This run uses the IHP SG13G2 PDK with a modified .lib file. The gates' delay, capacitance and power values were changed, so the results differ from those of the original IHP SG13G2. The other PDK files (.lef, .gds, wire RC) are unchanged.

===== src/rtl/cmd_rx_framer_pkg.sv =====
// Shared controller command definitions: command byte codes and the payload
// rule the receive framer uses to size each frame.
package cmd_rx_framer_pkg;

    localparam logic [7:0] cmd_set_register    = 8'h01;
    localparam logic [7:0] cmd_rw_adconf       = 8'h02;
    localparam logic [7:0] cmd_toggle_mcp      = 8'h03;
    localparam logic [7:0] cmd_toggle_read_ccd = 8'h04;
    localparam logic [7:0] cmd_open_shutter    = 8'h05;
    localparam logic [7:0] cmd_close_shutter   = 8'h06;
    localparam logic [7:0] cmd_reset           = 8'h07;

    // Only register writes and ADC configuration carry an MSB/LSB payload.
    function automatic logic has_payload(input logic [7:0] code);
        logic result;
        case (code)
            cmd_set_register: result = 1'b1;
            cmd_rw_adconf:    result = 1'b1;
            default:          result = 1'b0;
        endcase
        return result;
    endfunction

endpackage


===== src/rtl/cmd_rx_framer.sv =====
// Pops bytes from the RX FIFO and assembles 1- or 3-byte command frames for
// the dispatcher; partial frames are dropped after an inactivity timeout.
module cmd_rx_framer
    import cmd_rx_framer_pkg::*;
#(
    parameter int TIMEOUT_CYCLES = 1000000
) (
    input  logic       clk,
    input  logic       rst_n,
    input  logic       rx_rempty,
    input  logic [7:0] rx_rdata,
    output logic       rx_rinc,
    output logic       cmd_valid,
    input  logic       cmd_ready,
    output logic [7:0] cmd_code,
    output logic [7:0] cmd_msb,
    output logic [7:0] cmd_lsb,
    output logic       busy,
    output logic       err_timeout,
    output logic [7:0] err_count
);

    localparam int TW = $clog2(TIMEOUT_CYCLES + 1);
    localparam logic [TW-1:0] TIMER_LAST = TW'(TIMEOUT_CYCLES - 1);

    typedef enum logic [1:0] {
        S_IDLE = 2'd0,
        S_MSB  = 2'd1,
        S_LSB  = 2'd2,
        S_HOLD = 2'd3
    } state_t;

    state_t          state_r;
    state_t          state_nxt_s;
    logic [TW-1:0]   timer_r;
    logic [TW-1:0]   timer_nxt_s;
    logic            pop_s;
    logic            waiting_s;
    logic            expire_s;
    logic [7:0]      code_r;
    logic [7:0]      msb_r;
    logic [7:0]      lsb_r;
    logic [7:0]      code_nxt_s;
    logic [7:0]      msb_nxt_s;
    logic [7:0]      lsb_nxt_s;
    logic [7:0]      err_count_r;
    logic [7:0]      err_count_nxt_s;
    logic            valid_r;
    logic            busy_r;
    logic            err_timeout_r;

    // Pop qualification and timeout detection; a byte on the expiry cycle wins.
    always_comb begin
        pop_s     = (!rx_rempty) && (state_r != S_HOLD);
        waiting_s = (state_r == S_MSB) || (state_r == S_LSB);
        expire_s  = waiting_s && rx_rempty && (timer_r == TIMER_LAST);
    end

    // Next-state logic.
    always_comb begin
        state_nxt_s = state_r;
        case (state_r)
            S_IDLE: begin
                if (pop_s) begin
                    state_nxt_s = has_payload(rx_rdata) ? S_MSB : S_HOLD;
                end else begin
                    state_nxt_s = S_IDLE;
                end
            end
            S_MSB: begin
                if (pop_s) begin
                    state_nxt_s = S_LSB;
                end else if (expire_s) begin
                    state_nxt_s = S_IDLE;
                end else begin
                    state_nxt_s = S_MSB;
                end
            end
            S_LSB: begin
                if (pop_s) begin
                    state_nxt_s = S_HOLD;
                end else if (expire_s) begin
                    state_nxt_s = S_IDLE;
                end else begin
                    state_nxt_s = S_LSB;
                end
            end
            S_HOLD: begin
                if (cmd_ready) begin
                    state_nxt_s = S_IDLE;
                end else begin
                    state_nxt_s = S_HOLD;
                end
            end
            default: state_nxt_s = S_IDLE;
        endcase
    end

    // Inactivity timer only counts empty cycles while mid-frame.
    always_comb begin
        timer_nxt_s = timer_r;
        if (pop_s || !waiting_s || expire_s) begin
            timer_nxt_s = {TW{1'b0}};
        end else begin
            timer_nxt_s = timer_r + TW'(1);
        end
    end

    // Frame field capture; dropped frames leave stale contents behind.
    always_comb begin
        code_nxt_s = code_r;
        msb_nxt_s  = msb_r;
        lsb_nxt_s  = lsb_r;
        if (pop_s) begin
            case (state_r)
                S_IDLE: begin
                    code_nxt_s = rx_rdata;
                    if (!has_payload(rx_rdata)) begin
                        msb_nxt_s = 8'h00;
                        lsb_nxt_s = 8'h00;
                    end else begin
                        msb_nxt_s = msb_r;
                        lsb_nxt_s = lsb_r;
                    end
                end
                S_MSB:   msb_nxt_s = rx_rdata;
                S_LSB:   lsb_nxt_s = rx_rdata;
                default: code_nxt_s = code_r;
            endcase
        end else begin
            code_nxt_s = code_r;
        end
    end

    // Saturating count of dropped frames.
    always_comb begin
        err_count_nxt_s = err_count_r;
        if (expire_s && (err_count_r != 8'hFF)) begin
            err_count_nxt_s = err_count_r + 8'd1;
        end else begin
            err_count_nxt_s = err_count_r;
        end
    end

    // State, timer, data and registered status outputs.
    always_ff @(posedge clk or negedge rst_n) begin
        if (!rst_n) begin
            state_r       <= S_IDLE;
            timer_r       <= {TW{1'b0}};
            code_r        <= 8'h00;
            msb_r         <= 8'h00;
            lsb_r         <= 8'h00;
            err_count_r   <= 8'h00;
            valid_r       <= 1'b0;
            busy_r        <= 1'b0;
            err_timeout_r <= 1'b0;
        end else begin
            state_r       <= state_nxt_s;
            timer_r       <= timer_nxt_s;
            code_r        <= code_nxt_s;
            msb_r         <= msb_nxt_s;
            lsb_r         <= lsb_nxt_s;
            err_count_r   <= err_count_nxt_s;
            valid_r       <= (state_nxt_s == S_HOLD);
            busy_r        <= (state_nxt_s == S_MSB) || (state_nxt_s == S_LSB);
            err_timeout_r <= expire_s;
        end
    end

    assign rx_rinc     = pop_s;
    assign cmd_valid   = valid_r;
    assign cmd_code    = code_r;
    assign cmd_msb     = msb_r;
    assign cmd_lsb     = lsb_r;
    assign busy        = busy_r;
    assign err_timeout = err_timeout_r;
    assign err_count   = err_count_r;

endmodule

===== config.mk =====
export PLATFORM = ihp-sg13g2
export DESIGN_NAME = cmd_rx_framer
export DESIGN_NICKNAME = d
export VERILOG_FILES = /design/src/rtl/cmd_rx_framer_pkg.sv /design/src/rtl/cmd_rx_framer.sv
export SDC_FILE = /design/constraint.sdc
export NUM_CORES = 1
export LEC_CHECK = 0
export BUFFER_PORTS_ARGS = -buffer_cell sg13g2_buf_2
export CORE_ASPECT_RATIO = 0.9
export CORE_UTILIZATION = 55
export DETAILED_ROUTE_END_ITERATION = 10
export LIB_FILES = /design/modified/sg13g2_stdcell_typ_1p20V_25C.lib
export PLACE_DENSITY_LB_ADDON = 0.08
export SYNTH_ARGS = -nofsm -noshare
export SYNTH_HDL_FRONTEND = slang
export SYNTH_SLANG_ARGS = --single-unit

===== constraint.sdc =====
create_clock -name clk -period 1.15 [get_ports clk]
set_input_delay 0.345 -clock clk [delete_from_list [all_inputs] [get_ports clk]]
set_output_delay 0.345 -clock clk [all_outputs]
set_load 0.05 [all_outputs]

===== ihp-sg13g2_excerpts/config.mk =====
# Some lines of ihp-sg13g2/config.mk
# The design's config.mk overrides what is set with ?=.
export DONT_USE_CELLS += \
sg13g2_lgcp_1 \
sg13g2_sighold \
sg13g2_slgcp_1 \
sg13g2_dfrbp_2
export MIN_ROUTING_LAYER    ?= Metal2
export MAX_ROUTING_LAYER    ?= Metal5

===== ihp-sg13g2_excerpts/tech.lef =====
# Some lines of ihp-sg13g2/lef/sg13g2_tech.lef
LAYER Metal1
  TYPE ROUTING ;
  DIRECTION HORIZONTAL ;
  PITCH 0.42 ;
  WIDTH 0.16 ;
END Metal1
LAYER Metal2
  TYPE ROUTING ;
  DIRECTION VERTICAL ;
  PITCH 0.48 ;
  WIDTH 0.20 ;
END Metal2
LAYER Metal3
  TYPE ROUTING ;
  DIRECTION HORIZONTAL ;
  PITCH 0.42 ;
  WIDTH 0.20 ;
END Metal3
LAYER Metal4
  TYPE ROUTING ;
  DIRECTION VERTICAL ;
  PITCH 0.48 ;
  WIDTH 0.20 ;
END Metal4
LAYER Metal5
  TYPE ROUTING ;
  DIRECTION HORIZONTAL ;
  PITCH 0.42 ;
  WIDTH 0.20 ;
END Metal5
# Some lines of ihp-sg13g2/lef/sg13g2_stdcell.lef
SITE CoreSite
  CLASS CORE ;
  SIZE 0.48 BY 3.78 ;
END CoreSite

===== ihp-sg13g2_excerpts/setRC.tcl =====
# Some lines of ihp-sg13g2/setRC.tcl
# Resistance in kohm and capacitance in pF, per um of wire. Final timing uses extracted values instead.
set_layer_rc -layer Metal2 -resistance 2.53519E-03 -capacitance 1.69121E-04
set_layer_rc -layer Metal3 -resistance 1.54329E-03 -capacitance 1.82832E-04
set_layer_rc -layer Metal4 -resistance 6.31424E-04 -capacitance 1.66454E-04
set_layer_rc -layer Metal5 -resistance 6.84051E-04 -capacitance 8.57431E-05
set_wire_rc -signal -resistance 2.07259E-03 -capacitance 1.73072E-04
set_wire_rc -clock -resistance 2.48603E-03 -capacitance 1.44812E-04

===== ihp-sg13g2_excerpts/modified/cells.lib =====
/* modified .lib (not the original values) */
/* An excerpt, not the whole library; the values are the modified ones that the flow read. It holds,
   for a selection of cell families, the type with the most instances after synthesis of run 1. It
   also covers part of the worst setup path after synthesis of run 1. Some of that path's arcs have
   their delay table, with only the index points near the path's slews and loads. Where several
   tables fit an arc's edges, the slowest sets its delay; tables that set no delay on this path are
   left out. The other tables are samples, cut to their first index points. Other cells, attributes
   and tables are omitted. */
/* /design/modified/sg13g2_stdcell_typ_1p20V_25C.lib (modified) */
library (sg13g2_stdcell_typ_1p20V_25C) {
  delay_model : table_lookup;
  capacitive_load_unit (1,pf);
  leakage_power_unit : "1pW";
  time_unit : "1ns";
  voltage_unit : "1V";
  input_threshold_pct_fall : 50;
  input_threshold_pct_rise : 50;
  nom_voltage : 1.2;
  output_threshold_pct_fall : 50;
  output_threshold_pct_rise : 50;
  slew_lower_threshold_pct_fall : 20;
  slew_lower_threshold_pct_rise : 20;
  slew_upper_threshold_pct_fall : 80;
  slew_upper_threshold_pct_rise : 80;
  power_lut_template (POWER_7x7ds1) {
    variable_1 : input_transition_time;
    variable_2 : total_output_net_capacitance;
  }
  lu_table_template (TIMING_DELAY_7x7ds1) {
    variable_1 : input_net_transition;
    variable_2 : total_output_net_capacitance;
  }
  power_lut_template (passive_POWER_7x1ds1) {
    variable_1 : input_transition_time;
  }
  cell (sg13g2_a21o_1) {
    area : 12.7008;
    pin (X) {
      direction : "output";
      function : "((A1*A2)+B1)";
      timing () {
        related_pin : "B1";
        timing_sense : positive_unate;
        timing_type : combinational;
        when : "(A1 * !A2)";
        cell_fall (TIMING_DELAY_7x7ds1) {
          index_1 ("0.0186, 0.0966");
          index_2 ("0.001, 0.0234");
          values ( \
            "0.0549855, 0.0943993", \
            "0.0747555, 0.114396" \
          );
        }
      }
    }
    pin (A1) {
      direction : "input";
      capacitance : 0.00233712;
    }
    pin (A2) {
      direction : "input";
      capacitance : 0.00241431;
    }
    pin (B1) {
      direction : "input";
      capacitance : 0.0022632;
    }
  }
  cell (sg13g2_a21oi_1) {
    area : 9.072;
    cell_leakage_power : 60.6728;
    pin (Y) {
      direction : "output";
      function : "!((A1*A2)+B1)";
      timing () {
        related_pin : "A2";
        timing_sense : negative_unate;
        timing_type : combinational;
        cell_fall (TIMING_DELAY_7x7ds1) {
          index_1 ("0.174, 0.3294, 0.6408");
          index_2 ("0.0234, 0.039");
          values ( \
            "0.126833, 0.167788", \
            "0.159367, 0.205079", \
            "0.210342, 0.266126" \
          );
        }
      }
    }
    pin (A1) {
      direction : "input";
      capacitance : 0.00259197;
    }
    pin (A2) {
      direction : "input";
      capacitance : 0.00262256;
    }
    pin (B1) {
      direction : "input";
      capacitance : 0.00247533;
    }
  }
  cell (sg13g2_and2_1) {
    area : 9.072;
    cell_leakage_power : 129.353;
    pin (X) {
      direction : "output";
      function : "(A*B)";
      timing () {
        related_pin : "A";
        timing_sense : positive_unate;
        timing_type : combinational;
        cell_rise (TIMING_DELAY_7x7ds1) {
          index_1 ("0.0186, 0.0966");
          index_2 ("0.001, 0.0234");
          values ( \
            "0.0616567, 0.125626", \
            "0.0915931, 0.156468" \
          );
        }
      }
    }
    pin (A) {
      direction : "input";
      capacitance : 0.00315277;
    }
    pin (B) {
      direction : "input";
      capacitance : 0.00314479;
    }
  }
  cell (sg13g2_buf_1) {
    area : 7.2576;
    cell_leakage_power : 94.8726;
    pin (X) {
      direction : "output";
      function : "A";
    }
    pin (A) {
      direction : "input";
      capacitance : 0.00235393;
    }
  }
  cell (sg13g2_buf_2) {
    area : 9.072;
    pin (X) {
      direction : "output";
      function : "A";
      timing () {
        related_pin : "A";
        timing_sense : positive_unate;
        timing_type : combinational;
        cell_fall (TIMING_DELAY_7x7ds1) {
          index_1 ("0.0966, 0.174");
          index_2 ("0.001, 0.0468");
          values ( \
            "0.0720232, 0.11851", \
            "0.0896747, 0.137571" \
          );
        }
      }
    }
    pin (A) {
      direction : "input";
      capacitance : 0.00272403;
    }
  }
  cell (sg13g2_dfrbpq_1) {
    area : 48.9888;
    cell_leakage_power : 301.204;
    pin (Q) {
      direction : "output";
      function : "IQ";
      timing () {
        related_pin : "CLK";
        timing_sense : non_unate;
        timing_type : rising_edge;
        cell_rise (TIMING_DELAY_7x7ds1) {
          index_1 ("0.0186, 0.0966, 0.174");
          index_2 ("0.001, 0.0234, 0.039");
          values ( \
            "0.137555, 0.194969, 0.233087", \
            "0.170617, 0.228538, 0.266758", \
            "0.193206, 0.25102, 0.28923" \
          );
        }
      }
    }
    pin (CLK) {
      direction : "input";
      capacitance : 0.00243732;
      internal_power () {
        rise_power (passive_POWER_7x1ds1) {
          index_1 ("0.0186, 0.0966");
          values ( \
            "0.00817463, 0.00788877" \
          );
        }
      }
    }
    pin (D) {
      direction : "input";
      capacitance : 0.00124927;
    }
    pin (RESET_B) {
      direction : "input";
      capacitance : 0.00447626;
    }
    ff (IQ,IQN) {
      clear : "RESET_B'";
      clocked_on : "CLK";
      next_state : "D";
    }
  }
  cell (sg13g2_inv_1) {
    area : 5.4432;
    cell_leakage_power : 34.0217;
    pin (Y) {
      direction : "output";
      function : "!(A)";
      timing () {
        related_pin : "A";
        timing_sense : negative_unate;
        timing_type : combinational;
        cell_rise (TIMING_DELAY_7x7ds1) {
          index_1 ("0.0186, 0.0966");
          index_2 ("0.001, 0.0234");
          values ( \
            "0.0106936, 0.0441464", \
            "0.0207134, 0.0662371" \
          );
        }
      }
    }
    pin (A) {
      direction : "input";
      capacitance : 0.00255203;
    }
  }
  cell (sg13g2_mux2_1) {
    area : 18.144;
    cell_leakage_power : 197.071;
    pin (X) {
      direction : "output";
      function : "(!S*A0)+(S*A1)";
      timing () {
        related_pin : "A0";
        timing_sense : positive_unate;
        timing_type : combinational;
        cell_rise (TIMING_DELAY_7x7ds1) {
          index_1 ("0.0186, 0.0966");
          index_2 ("0.001, 0.0234");
          values ( \
            "0.0552114, 0.104564", \
            "0.0800298, 0.129615" \
          );
        }
      }
    }
    pin (A0) {
      direction : "input";
      capacitance : 0.00325324;
    }
    pin (A1) {
      direction : "input";
      capacitance : 0.00337499;
    }
    pin (S) {
      direction : "input";
      capacitance : 0.00590886;
    }
  }
  cell (sg13g2_nand3_1) {
    area : 9.072;
    cell_leakage_power : 51.439;
    pin (Y) {
      direction : "output";
      function : "!(A*B*C)";
      timing () {
        related_pin : "A";
        timing_sense : negative_unate;
        timing_type : combinational;
        cell_rise (TIMING_DELAY_7x7ds1) {
          index_1 ("0.0186, 0.0966, 0.174");
          index_2 ("0.001, 0.0234, 0.039");
          values ( \
            "0.015115, 0.0527384, 0.0782493", \
            "0.0290836, 0.0780971, 0.104428", \
            "0.0360151, 0.0982486, 0.127614" \
          );
        }
      }
      internal_power () {
        related_pin : "C";
        rise_power (POWER_7x7ds1) {
          index_1 ("0.0186, 0.0966, 0.174");
          index_2 ("0.001, 0.0234, 0.039");
          values ( \
            "0.00172299, 0.00173173, 0.0017027", \
            "0.00156745, 0.00165356, 0.00164931", \
            "0.00161133, 0.00161224, 0.00163553" \
          );
        }
      }
    }
    pin (A) {
      direction : "input";
      capacitance : 0.00365731;
    }
    pin (B) {
      direction : "input";
      capacitance : 0.00382205;
    }
    pin (C) {
      direction : "input";
      capacitance : 0.00378355;
    }
  }
  cell (sg13g2_nor2_1) {
    area : 7.2576;
    cell_leakage_power : 84.582;
    pin (Y) {
      direction : "output";
      function : "!(A+B)";
      internal_power () {
        related_pin : "B";
        rise_power (POWER_7x7ds1) {
          index_1 ("0.0186, 0.0966");
          index_2 ("0.001, 0.0234");
          values ( \
            "0.00188939, 0.00224278", \
            "0.00181883, 0.00202853" \
          );
        }
      }
    }
    pin (A) {
      direction : "input";
      capacitance : 0.00364882;
    }
    pin (B) {
      direction : "input";
      capacitance : 0.00350287;
    }
  }
  cell (sg13g2_nor4_1) {
    area : 10.8864;
    pin (Y) {
      direction : "output";
      function : "!(A+B+C+D)";
      timing () {
        related_pin : "C";
        timing_sense : negative_unate;
        timing_type : combinational;
        cell_rise (TIMING_DELAY_7x7ds1) {
          index_1 ("0.0186, 0.0966, 0.174");
          index_2 ("0.001, 0.0234, 0.039");
          values ( \
            "0.0663894, 0.247893, 0.372545", \
            "0.0826649, 0.265463, 0.390547", \
            "0.094212, 0.28211, 0.407291" \
          );
        }
      }
    }
    pin (A) {
      direction : "input";
      capacitance : 0.0035841;
    }
    pin (B) {
      direction : "input";
      capacitance : 0.0036036;
    }
    pin (C) {
      direction : "input";
      capacitance : 0.0035668;
    }
    pin (D) {
      direction : "input";
      capacitance : 0.00339911;
    }
  }
  cell (sg13g2_o21ai_1) {
    area : 9.072;
    cell_leakage_power : 77.2504;
    pin (Y) {
      direction : "output";
      function : "!((A1+A2)*B1)";
      timing () {
        related_pin : "A1";
        timing_sense : negative_unate;
        timing_type : combinational;
        cell_rise (TIMING_DELAY_7x7ds1) {
          index_1 ("0.0186, 0.0966");
          index_2 ("0.001, 0.0234, 0.039");
          values ( \
            "0.0340892, 0.11405, 0.168802", \
            "0.0486276, 0.130576, 0.185473" \
          );
        }
      }
    }
    pin (A1) {
      direction : "input";
      capacitance : 0.00330412;
    }
    pin (A2) {
      direction : "input";
      capacitance : 0.00327379;
    }
    pin (B1) {
      direction : "input";
      capacitance : 0.00314544;
    }
  }
  cell (sg13g2_or2_1) {
    area : 9.072;
    cell_leakage_power : 65.4901;
    pin (X) {
      direction : "output";
      function : "(A+B)";
    }
    pin (A) {
      direction : "input";
      capacitance : 0.00249344;
    }
    pin (B) {
      direction : "input";
      capacitance : 0.00232009;
    }
  }
  cell (sg13g2_or4_1) {
    area : 14.5152;
    pin (X) {
      direction : "output";
      function : "(A+B+C+D)";
      timing () {
        related_pin : "A";
        timing_sense : positive_unate;
        timing_type : combinational;
        cell_fall (TIMING_DELAY_7x7ds1) {
          index_1 ("0.0186, 0.0966");
          index_2 ("0.001, 0.0234");
          values ( \
            "0.108068, 0.158509", \
            "0.123256, 0.173684" \
          );
        }
      }
    }
    pin (A) {
      direction : "input";
      capacitance : 0.00261373;
    }
    pin (B) {
      direction : "input";
      capacitance : 0.00252212;
    }
    pin (C) {
      direction : "input";
      capacitance : 0.00248903;
    }
    pin (D) {
      direction : "input";
      capacitance : 0.00240611;
    }
  }
  cell (sg13g2_xor2_1) {
    area : 14.5152;
    cell_leakage_power : 110.89;
    pin (X) {
      direction : "output";
      function : "(A^B)";
      timing () {
        related_pin : "A";
        timing_sense : non_unate;
        timing_type : combinational;
        cell_rise (TIMING_DELAY_7x7ds1) {
          index_1 ("0.0186, 0.0966");
          index_2 ("0.001, 0.0234, 0.039");
          values ( \
            "0.0440446, 0.143, 0.210775", \
            "0.0655047, 0.167825, 0.23582" \
          );
        }
      }
    }
    pin (A) {
      direction : "input";
      capacitance : 0.00494093;
    }
    pin (B) {
      direction : "input";
      capacitance : 0.00441662;
    }
  }
}

Results with the modified .lib:
# After elaboration in Yosys (flattened, before gate mapping)
# Index checks and enable logic that the tools add are counted.
# word_totals
input_bits	12
register_bits	57
out_inout_bits	36
# op_classes
eq_ne	12
n_reduce_logical	17
addsub	2
mux	17
# ops
cell	n
case mux 8 bit (2 select lines)	2
adder 20 x 1 -> 20 bit (second input constant)	1
== test 20 bit (second input constant)	1
two-way mux 20 bit	1
two-way mux 2 bit	6
adder 8 x 1 -> 8 bit (second input constant)	1
== test 2 bit (second input constant)	4
== test 8 x 1 -> 1 bit (second input constant)	1
== test 8 x 2 -> 1 bit (second input constant)	1
two-way mux 8 bit	1
inequality test 8 bit (second input constant)	1
case mux 2 bit (4 select lines)	1
two-way mux 1 bit	6
AND reduction 3 bit	2
== test 2 x 1 -> 1 bit (second input constant)	2
logical AND 1 bit	4
logical OR 1 bit	4
inequality test 2 bit (second input constant)	2
nonzero test 2 bit	2
zero test 1 bit	2
zero test 2 bit	1
AND reduction 2 bit	1
OR reduction 2 bit	1

# Depth between registers and ports, before layout
# Gate-level depths: netlist of run 1.
# logic_depth
word_depth	10
depth_mapped	7

# Least setup slack after synthesis of run 1
# No wires, ideal clock.
# synth_timing
path_type	in2reg
from	input rx_rdata[6]
to	register state_r[1]
required_time_ns	1.048
setup_time_ns	0.102
setup_slack_ns	0.120
n_path_buf	1
stages	5
arrival_time_ns	0.928
path_cell_list	or4_1 nor4_1 a21oi_1 buf_2 a21o_1
# synth_between
elab_chain_len	8
word_cells_on_any_way	9
cone_classes	eq/ne (2); mux (6); reduce/logical (1)
# synth_lines
element	line	text
from (decl)	cmd_rx_framer.sv:11	input logic [7:0] rx_rdata,
== test 8 x 2 -> 1 bit / == test 8 x 1 -> 1 bit (equally long branches)	cmd_rx_framer_pkg.sv:16	case (code)
OR reduction 2 bit (no source line) (*)	n/a	
two-way mux 1 bit (*)	cmd_rx_framer_pkg.sv:16	
two-way mux 1 bit (*)	cmd_rx_framer.sv:64	if (pop_s) begin
two-way mux 1 bit (*)	cmd_rx_framer.sv:62	case (state_r)
two-way mux 2 bit (*)	cmd_rx_framer.sv:65	state_nxt_s = has_payload(rx_rdata) ? S_MSB : S_HOLD;
two-way mux 2 bit (*)	cmd_rx_framer.sv:64	
case mux 2 bit (4 select lines) (*)	cmd_rx_framer.sv:62	
net state_nxt_s[1]	cmd_rx_framer.sv:34	state_t state_nxt_s;
to (signal assigned)	cmd_rx_framer.sv:158	state_r <= state_nxt_s;
to (decl)	cmd_rx_framer.sv:33	state_t state_r;
# The timed path passes the listed nets; every way through them passes the cells marked *. The select of a mux whose other input is x is not followed.
# A chain may end at the register's enable or synchronous reset.

# Worst setup path after layout of run 1
# layout_timing
from	register timer_r[10]
to	register state_r[1]
# layout_between
elab_chain_len	5
# layout_lines
element	line	text
from (decl)	cmd_rx_framer.sv:35	logic [TW-1:0] timer_r;
from (signal assigned)	cmd_rx_framer.sv:149	timer_r <= {TW{1'b0}};
from (signal assigned)	cmd_rx_framer.sv:159	timer_r <= timer_nxt_s;
== test 20 bit	cmd_rx_framer.sv:56	expire_s = waiting_s && rx_rempty && (timer_r == TIMER_LAST);
logical AND 1 bit	cmd_rx_framer.sv:56	
two-way mux 2 bit	cmd_rx_framer.sv:82	end else if (expire_s) begin
two-way mux 2 bit	cmd_rx_framer.sv:80	if (pop_s) begin
case mux 2 bit (4 select lines)	cmd_rx_framer.sv:62	
net state_nxt_s[1]	cmd_rx_framer.sv:34	
# The timed path passes the listed nets, and every way through them passes these cells.

# Cells and area after synthesis of run 1, for the excerpt's cell types
# synth_cells_by_type
cell	n	area_um2
dfrbpq_1	57	2792.4
nor2_1	28	203.2
nand3_1	26	235.9
inv_1	21	114.3
o21ai_1	18	163.3
xor2_1	13	188.7
mux2_1	9	163.3
a21oi_1	7	63.5
and2_1	5	45.4
a21o_1	4	50.8
buf_1	4	29.0
buf_2	3	27.2
nor4_1	2	21.8
or2_1	2	18.1
or4_1	1	14.5
other types (11)	48	558.8
all cells	248	4690.2

# Worst setup path after synthesis of run 1, arc by arc
# No wires, ideal clock.
# synth_launch
path_type	in2reg
input_arrival_ns	0.3450
# synth_path_arcs
cell	arc	edge_in_out	input_slew_ns	load_cap_pF	cell_delay_ns	t_out_ns
or4_1	A->X	fall->fall	0.0000	0.0036	0.1102	0.4552
nor4_1	C->Y	fall->rise	0.0254	0.0128	0.1633	0.6185
a21oi_1	A2->Y	rise->fall	0.1843	0.0281	0.1414	0.7599
buf_2	A->X	fall->fall	0.1153	0.0306	0.1065	0.8664
a21o_1	B1->X	fall->fall	0.0448	0.0013	0.0621	0.9284
# synth_capture
arrival_time_ns	0.9284
required_time_ns	1.0483
setup_slack_ns	0.1199

Results with the modified .lib:
==> results of run 1 <==
## per-layer routing
layer / part of all wire / vias up
Metal1: - / 1057
Metal2: 0.53 / 848
Metal3: 0.46 / 10
Metal4: 0.0087 / 0
Metal5: 0 / -
## logic make-up after synthesis
logic type,synth area share
flops,0.595
simple gates,0.192
compound gates,0.0592
mux,0.0348
xor+xnor,0.0774
buf+inv,0.0414
## flip-flops by register name, summed over array words and instances, names as in the netlist
register / cells
err_count: 8
timer_r: 20
state_r: 2
busy: 1
err_timeout: 1
cmd_lsb: 8
cmd_code: 8
cmd_msb: 8
cmd_valid: 1
## power by group through the flow
stage	clock (mW)	sequential [mW]	combinational, mW
floorplan	0	3.30	0.619
global placement	0	2.69	1.86
detailed placement	0	2.70	1.88
CTS	1.89	2.69	1.88
global route	1.99	2.73	2.00
finish	1.87	2.68	1.85
## worst max-delay path, delay by kind of cell, from the launching register on
kind / cells / cell delay, ns
buffers and inverters: 1 / 0.10
flip-flops: 1 / 0.18
AO/OA/AOI/OAI: 1 / 0.06
AND/OR/NAND/NOR: 4 / 0.57
## path summary, 6_finish.rpt
check | slack (ns) | endpoint | depth (start not counted) | start
worst min-delay path | 0.22 | cmd_msb[2] | 2 | cmd_msb[2]
worst max-delay path | 0.14 | state_r[1] | 6 | timer_r[10]
worst min register to register | 0.22 | cmd_msb[2] | 2 | cmd_msb[2]
worst max register to register | 0.14 | state_r[1] | 6 | timer_r[10]
min in group asynchronous | 0.29 | cmd_msb[3] | 1 | rst_n
max in group asynchronous | 0.59 | cmd_lsb[0] | 3 | rst_n
## cell type report
class	count	area (um^2)	area share
Timing Repair Buffer	74	637	0.112
Multi-Input combinational cell	162	1700	0.300
Clock inverter	7	38.1	0.00671
Clock buffer	17	392	0.0690
Inverter	21	114	0.0201
Sequential cell	57	2790	0.492
## cells in the final DEF, fill, tap and decap left out, drive strengths merged
| master | count |
|---|---|
| xnor2 | 12 |
| nor4 | 4 |
| and2 | 5 |
| mux2 | 9 |
| buf | 91 |
| nand2b | 4 |
| inv | 28 |
| a21o | 4 |
| dfrbpq | 57 |
| and4 | 3 |
| or4 | 1 |
| nand2 | 14 |
| nand3b | 1 |
| and3 | 3 |
| a21oi | 7 |
| nor3 | 2 |
| nand4 | 6 |
| nor2 | 28 |
| nand3 | 26 |
| or2 | 2 |
| xor2 | 13 |
| o21ai | 18 |
## metrics by stage
stage,util,instance area [um^2]
2_1_floorplan,-,4690
3_3_place_gp,0.651,5250
3_5_place_dp,0.651,5250
4_1_cts,0.704,5680
5_1_grt,0.704,5680
6_report,0.704,5680
==> reports/qor.txt, run 1 <==
internal power component: 4.43 mW
portion of synthesized cell area occupied by the leading cell type: 0.595
detailed-route DRC error count: 0
Min-Delay Path Class: reg -> reg
minimum clock period: 1.01 ns
Pwr per Cell Area: 1130 nW/um^2
Post-layout nets: 345
FILL cells: 385
number of buffers inserted by hold repair at cts: 0
register bit total from synthesis: 57
remaining max-slew budget at the tightest pin: 0.928
total power after layout: 6.40 mW
Longest Clk Path Bufs: 2
count of inserted tapcells: 0
post-CTS setup buffer count: 0
synth top area cells: dfrbpq_1 (60%), nand3_1 (5.0%), nor2_1 (4.3%)
total nets after synthesis: 260
Metal2 wire length: 4070 um
Global Route Metal4 Usage: 0
setup violators final: 0
Clock transition at path regs: 0.02 ns
clock network power share: 0.292
relative area change from synthesis to final layout: 21.0%
count of standard-cell rows: 22
fmax: 0.989 GHz
sequential cell area fraction in the yosys report: 0.595
Worst VDD drop: 10400 uV
CP Max Fanout: 7
Worst EP required: 1.29 ns
placed cell count: 314
htree depth: 4
vias in the first global route: 2114
failing checks: max-fanout violations
MaxCap Viol Count: 0
Reg power frac: 0.419
die outline area: 16200 um^2
CP endpoint kind: flip-flop
total core area: 8060 um^2
via count of the routed design: 1915
crit path launch type: flip-flop
part of the power in combinational logic: 0.289
crit path DAT: 1.15 ns
setup clock skew after layout: 0.00411 ns
maximum number of pins on one net before global-route repair: 17
Post-synth top cells: dfrbpq_1 (57), nor2_1 (28), nand3_1 (26)
leakage power of the design: 144 nW
Total Negative Setup Slacks: 0 ns
ANT nets after route: 0
cell type with the highest aggregate area in the netlist: dfrbpq_1
classification of the worst setup path: reg -> reg
Avg Synthesized Cell Area: 18.9 um^2
largest stage delay on the critical path: 0.21 ns
CTS tree: done
vias per inst: 5.67
final critical-path share of the clock period: 0.879
cell count after synthesis: 248
number of instances resized during post-cts repair: 0
detailed placement HPWL: 5980 um
switching part of the total power: 0.308
total standard cell area after synthesis: 4690 um^2
DRT iter0 DRCs: 66
cell type of the slowest stage on the worst timing path: and4_2
overall fraction of global-route tracks in use: 0.0713
Unique masters post-synth: 26
total length of routed Metal3 wires: 3580 um
sum of overflow across all layers after global routing: 0
RSZ-0062 raised after global routing: no
most common cell in the synthesized netlist: dfrbpq_1
number of pins exceeding their max-slew limit in the final report: 0
die extent in x: 132 um
switching power: 1.97 mW
routed wire length: 7720 um
WL Metal4: 67 um
max-fanout violation count: 1
prevailing post-synth register cell: dfrbpq_1
global-route wire length before repair: 12700 um
antenna violations before repair: 0
number of buffers added by the clock tree synthesis step: 17
detailed-routing iteration count for the pre-antenna-repair pass: 4
Die Height: 123 um
layer with the highest usage: Metal2
smallest setup slack after layout: 0.139 ns
status: complete, but fails checks
number of buffer cells added on primary ports: 47
count of clock tree sinks: 57
initial core utilization: 0.582
final hold vios: 0
ordered cell list for the critical path: nor4_1 -> and4_2 -> and3_1 -> buf_1 -> nand2_1 -> a21o_1
worst hold margin: 0.220 ns
Skew-Pair Late Insertion Delay: 0.24 ns
number of antenna repair diodes: 0
layout cell share with drive strength beyond 1: 0.204
Metal3 usage in global routing: 0.118
root cell of the clock tree: buf_4
Final Instance Count excl. Fillers: 338
GPL Wtd Cong: 0.498
Synth Warn #: 1
Boundary Pins: 48
Metal2 layer usage reported by global route: 0.173
minimum setup slack after placement: 0.0705 ns
mean routed wirelength per cell: 22.8 um
actual slew at the worst max-slew pin: 0.181 ns
No activity file was read; power rests on OpenSTA's default activity.
==> run 2: changes to the inputs <==
- clock period: 1.15 -> 1 ns (I/O delays scaled with it)
Results with the modified .lib:
==> reports/qor.txt, run 2 (same netlist as run 1, synthesis figures left out) <==
FILL cells: 367
part of the power in combinational logic: 0.299
number of flip-flops in the largest register: 20
Layout Cell Area excl Fill: 5890 um^2
Clock transition at path regs: 0.02 ns
via count of the routed design: 1985
CP Max Fanout: 8
leading cell types in the layout, fill and taps excluded: buf_2 (55), dfrbpq_1 (54), buf_1 (29), inv_1 (28), nor2_1 (28)
total core area: 8060 um^2
max-fanout violation count: 1
smallest setup slack after layout: 0.0661 ns
count of standard-cell rows: 22
first element of the critical path: timer_r[11]
routed wire length: 8040 um
WL Metal4: 46 um
overall fraction of global-route tracks in use: 0.0724
number of antenna repair diodes: 0
fmax: 1.07 GHz
register with the most flip-flops: timer_r
htree depth: 4
Min-Delay Path Class: in -> reg
detailed-route DRC error count: 0
detailed-routing iteration count for the pre-antenna-repair pass: 4
minimum clock period: 0.934 ns
minimum setup slack after placement: 0.0261 ns
mean routed wirelength per cell: 22.7 um
crit path launch type: flip-flop
GPL Wtd Cong: 0.509
CP endpoint kind: flip-flop
utilization of the core after routing: 0.731
largest stage delay on the critical path: 0.19 ns
final hold vios: 0
Final Instance Count excl. Fillers: 355
R2R cell count: 6
leakage power of the design: 137 nW
final critical-path share of the clock period: 0.934
internal power component: 5.31 mW
Skew-Pair Late Insertion Delay: 0.24 ns
Post-layout nets: 354
count of clock tree sinks: 57
vias in the first global route: 2151
cell type group with the largest total delay on the critical path: simple AND/OR/NAND/NOR gates
detailed placement HPWL: 5990 um
actual slew at the worst max-slew pin: 0.163 ns
remaining max-slew budget at the tightest pin: 0.935
most frequent cell on the critical path: and3_1
setup violators final: 0
Die Height: 123 um
switching part of the total power: 0.306
crit path DAT: 1.07 ns
initial core utilization: 0.582
Hold Startpoint: rx_rdata[7]
Pwr per Cell Area: 1300 nW/um^2
antenna violations before repair: 0
reg-to-reg startpoint: timer_r[11]
vias per inst: 5.59
global-route wire length before repair: 13200 um
die extent in x: 132 um
placed cell count: 324
Cells on Worst Hold Path: 3
worst path buffer plus inverter count: 1
Boundary Pins: 48
Metal2 wire length: 4270 um
switching power: 2.34 mW
clock network power share: 0.301
Longest Clk Path Bufs: 2
setup clock skew after layout: 0.00322 ns
ANT nets after route: 0
Total Negative Setup Slacks: 0 ns
layout cell share with drive strength beyond 1: 0.242
cell type of the slowest stage on the worst timing path: and4_2
CTS tree: done
classification of the worst setup path: reg -> reg
ordered cell list for the critical path: nor4_2 -> and4_2 -> and3_1 -> buf_8 -> and3_1 -> a21oi_1
area of placed instances: 5400 um^2
total length of routed Metal3 wires: 3710 um
number of pins exceeding their max-slew limit in the final report: 0
RSZ-0062 raised after global routing: no
worst-case register-to-register setup slack: 0.07 ns
leading cell type in the layout, fill and taps excluded: buf_2
count of inserted tapcells: 0
MaxCap Viol Count: 0
root cell of the clock tree: buf_4
number of buffers added by the clock tree synthesis step: 17
Reg power frac: 0.400
DRT iter0 DRCs: 110
Worst VDD drop: 15600 uV
failing checks: max-fanout violations
sum of overflow across all layers after global routing: 0
relative area change from synthesis to final layout: 25.7%
Worst EP required: 1.13 ns
maximum number of pins on one net before global-route repair: 17
number of buffer cells added on primary ports: 47
status: complete, but fails checks
die outline area: 16200 um^2
number of buffers inserted by hold repair at cts: 0
depth of the critical timing path with buffers and inverters included: 6
## run 2: cell types whose count changed in the layout (fill, tap and decap cells not counted)
cell and delta:
buf_2 +8, buf_1 +4, nor4_2 +1, buf_8 +3
buf_4 +2, nor4_1 -1, dfrbpq_1 -3, dfrbpq_2 +3
## run 2: power by group through the flow
stage | Clock [mW] | Sequential (mW) | Combinational [mW]
detailed placement | 0 | 3.06 | 2.32
global placement | 0 | 3.04 | 2.30
global route | 2.46 | 3.11 | 2.45
floorplan | 0 | 3.80 | 0.712
finish | 2.30 | 3.07 | 2.29
CTS | 2.33 | 3.05 | 2.34
## run 2: timing repair
item | in CTS | in global routing
setup endpoints to repair | 0 | 6
setup buffers | 0 | 0
gates resized for setup | 0 | 3
## run 2: worst paths after layout
path / to
worst max-delay path: err_count[5]
worst min-delay path: cmd_lsb[7]
worst max register to register: err_count[5]
worst min register to register: cmd_lsb[4]
max in group asynchronous: timer_r[12]
min in group asynchronous: cmd_msb[5]
## run 2: through the flow
| stage | power (mW) | hold WS, ns |
|---|---|---|
| after floorplan | 4.51 | 0.241 |
| after global placement | 5.35 | 0.214 |
| after detailed placement | 5.38 | 0.216 |
| after CTS | 7.72 | 0.187 |
| after global routing | 8.03 | 0.178 |
| final | 7.66 | 0.195 |
## run 2: routing by layer
layer   global-route usage  up-vias  part of all wire
Metal1                   -     1079                 -
Metal2               0.177      884              0.53
Metal3               0.119       18              0.46
Metal4                   0        4            0.0057
Metal5                   0        -            0.0011
## run 2: worst reg2reg max path, delay by kind of cell, from the launching register on
family          cells  stage delay (ns)
flops               1             0.18
simple gates        4             0.55
compound gates      1             0.03
buf+inv             1             0.07
## run 2: layout make-up
class / instances / area [um^2] / area share
Multi-Input combinational cell: 162 / 1710 / 0.291
Inverter: 21 / 114 / 0.0194
Sequential cell: 57 / 2800 / 0.475
Clock buffer: 25 / 450 / 0.0763
Clock inverter: 7 / 38.1 / 0.00646
Timing Repair Buffer: 83 / 780 / 0.132
==> run 3: changes to the inputs <==
- CORE_UTILIZATION: 55 -> 50
- SKIP_LAST_GASP: default -> 1
- clock period: 1 -> 0.8 ns (I/O delays scaled with it)
Results with the modified .lib:
==> reports/qor.txt, run 3 (same netlist as run 1, synthesis figures left out) <==
setup clock skew after layout: 0.00358 ns
Worst EP required: 0.94 ns
crit path launch type: flip-flop
detailed-route DRC error count: 0
leading cell type in the layout, fill and taps excluded: buf_1
area of the multi-input gates: 1780 um^2
detailed-routing iteration count for the pre-antenna-repair pass: 4
remaining max-slew budget at the tightest pin: 0.935
Metal2 wire length: 4770 um
leading cell types in the layout, fill and taps excluded: buf_1 (61), buf_2 (47), dfrbpq_1 (44), buf_8 (39), inv_1 (28)
sum of overflow across all layers after global routing: 0
Min-Delay Path Class: in -> reg
Worst VDD drop: 11600 uV
number of flip-flops in the largest register: 20
antenna violations before repair: 0
Boundary Pins: 48
register with the most flip-flops: timer_r
clock network power share: 0.286
Post-layout nets: 404
vias in the first global route: 2262
die outline area: 17400 um^2
switching power: 3.05 mW
CP Max Fanout: 4
smallest setup slack after layout: -0.0498 ns
Longest Clk Path Bufs: 2
DRT iter0 DRCs: 91
total power after layout: 10.2 mW
GPL Wtd Cong: 0.482
utilization of the core after routing: 0.757
number of buffer cells added on primary ports: 47
initial core utilization: 0.530
relative area change from synthesis to final layout: 42.7%
switching part of the total power: 0.300
CTS tree: done
FILL cells: 379
count of inserted tapcells: 0
Skew-Pair Late Insertion Delay: 0.24 ns
maximum number of pins on one net before global-route repair: 17
detailed placement HPWL: 6520 um
classification of the worst setup path: reg -> reg
Layout Cell Area excl Fill: 6690 um^2
Clock transition at path regs: 0.02 ns
RSZ-0062 raised after global routing: yes
fmax: 1.18 GHz
routed wire length: 8930 um
overall fraction of global-route tracks in use: 0.0745
Die Height: 127 um
CP endpoint kind: flip-flop
Reg power frac: 0.376
failing checks: max-fanout violations, negative setup slack
Pwr per Cell Area: 1520 nW/um^2
die extent in x: 137 um
status: complete, but fails checks
number of pins exceeding their max-slew limit in the final report: 0
global-route wire length before repair: 14000 um
number of antenna repair diodes: 0
final critical-path share of the clock period: 1.06
via count of the routed design: 2215
layout cell share with drive strength beyond 1: 0.314
count of clock tree sinks: 57
vias per inst: 5.47
setup violators final: 19
leakage power of the design: 151 nW
count of standard-cell rows: 23
ANT nets after route: 0
actual slew at the worst max-slew pin: 0.162 ns
total core area: 8850 um^2
internal power component: 7.13 mW
MaxCap Viol Count: 0
max-fanout violation count: 1
final hold vios: 0
minimum clock period: 0.850 ns
crit path DAT: 0.99 ns
area taken by flip-flops and latches: 2820 um^2
root cell of the clock tree: buf_4
number of buffers added by the clock tree synthesis step: 17
WL Metal4: 162 um
part of the power in combinational logic: 0.339
mean routed wirelength per cell: 22.0 um
total length of routed Metal3 wires: 4000 um
area of placed instances: 5810 um^2
htree depth: 4
-- run 3: cell count changes in the layout (fill, tap and decap cells not counted), sizes merged --
cell / delta
buf: +50
-- run 3: power by group through the flow --
stage	registers [mW]	clock network (mW)	logic, mW
5_1_grt	3.88	3.09	3.66
2_1_floorplan	4.75	0	0.970
3_5_place_dp	3.81	0	3.15
4_1_cts	3.80	2.94	3.27
3_3_place_gp	3.79	0	3.14
6_report	3.82	2.91	3.45
-- run 3: layout make-up --
| type | count | share of cell area |
|---|---|---|
| Sequential cell | 57 | 0.421 |
| Multi-Input combinational cell | 162 | 0.265 |
| Timing Repair Buffer | 133 | 0.224 |
| Clock buffer | 25 | 0.0672 |
| Inverter | 21 | 0.0171 |
| Clock inverter | 7 | 0.00569 |
-- run 3: repair_timing --
action                                  in CTS  in global routing
hold buffers                                 0                  0
pin swaps                                   12                 10
gates resized for setup                     35                 20
endpoints found under the setup margin      37                 40
setup buffers                                6                  5
-- run 3: worst max-delay path, stage by stage, from the launching register on --
cell,delay (ns)
dfrbpq_2,0.16
nor4_2,0.09
and4_2,0.16
and3_1,0.13
buf_2,0.07
nand4_1,0.06
xnor2_1,0.07
-- run 3: metrics by stage --
stage / setup TNS, ns / worst slack (ns) / hold slack (ns) / cells
floorplan: -0.756 / -0.104 / 0.222 / 248
global placement: -1.72 / -0.0811 / 0.213 / 362
detailed placement: -2.40 / -0.0959 / 0.214 / 362
CTS: -0.388 / -0.0622 / 0.143 / 400
global route: -2.07 / -0.103 / 0.133 / 405
finish: -0.512 / -0.0498 / 0.151 / 405
-- run 3: worst paths after layout --
check                             from           end  slack, ns  cells after the start
max reg2reg                timer_r[10]  err_count[3]      -0.05                      6
min in group asynchronous        rst_n   cmd_code[1]       0.19                      1
min                          cmd_ready    state_r[0]       0.15                      3
max in group asynchronous        rst_n   cmd_code[2]       0.40                      2
max                        timer_r[10]  err_count[3]      -0.05                      6
min reg2reg                 cmd_lsb[5]    cmd_lsb[5]       0.22                      2
-- run 3: metal layers --
| layer | part of all wire | up-vias | track usage |
|---|---|---|---|
| Metal5 | 0 | - | 0 |
| Metal4 | 0.018 | 0 | 0 |
| Metal3 | 0.45 | 41 | 0.118 |
| Metal2 | 0.53 | 992 | 0.189 |
| Metal1 | - | 1182 | - |
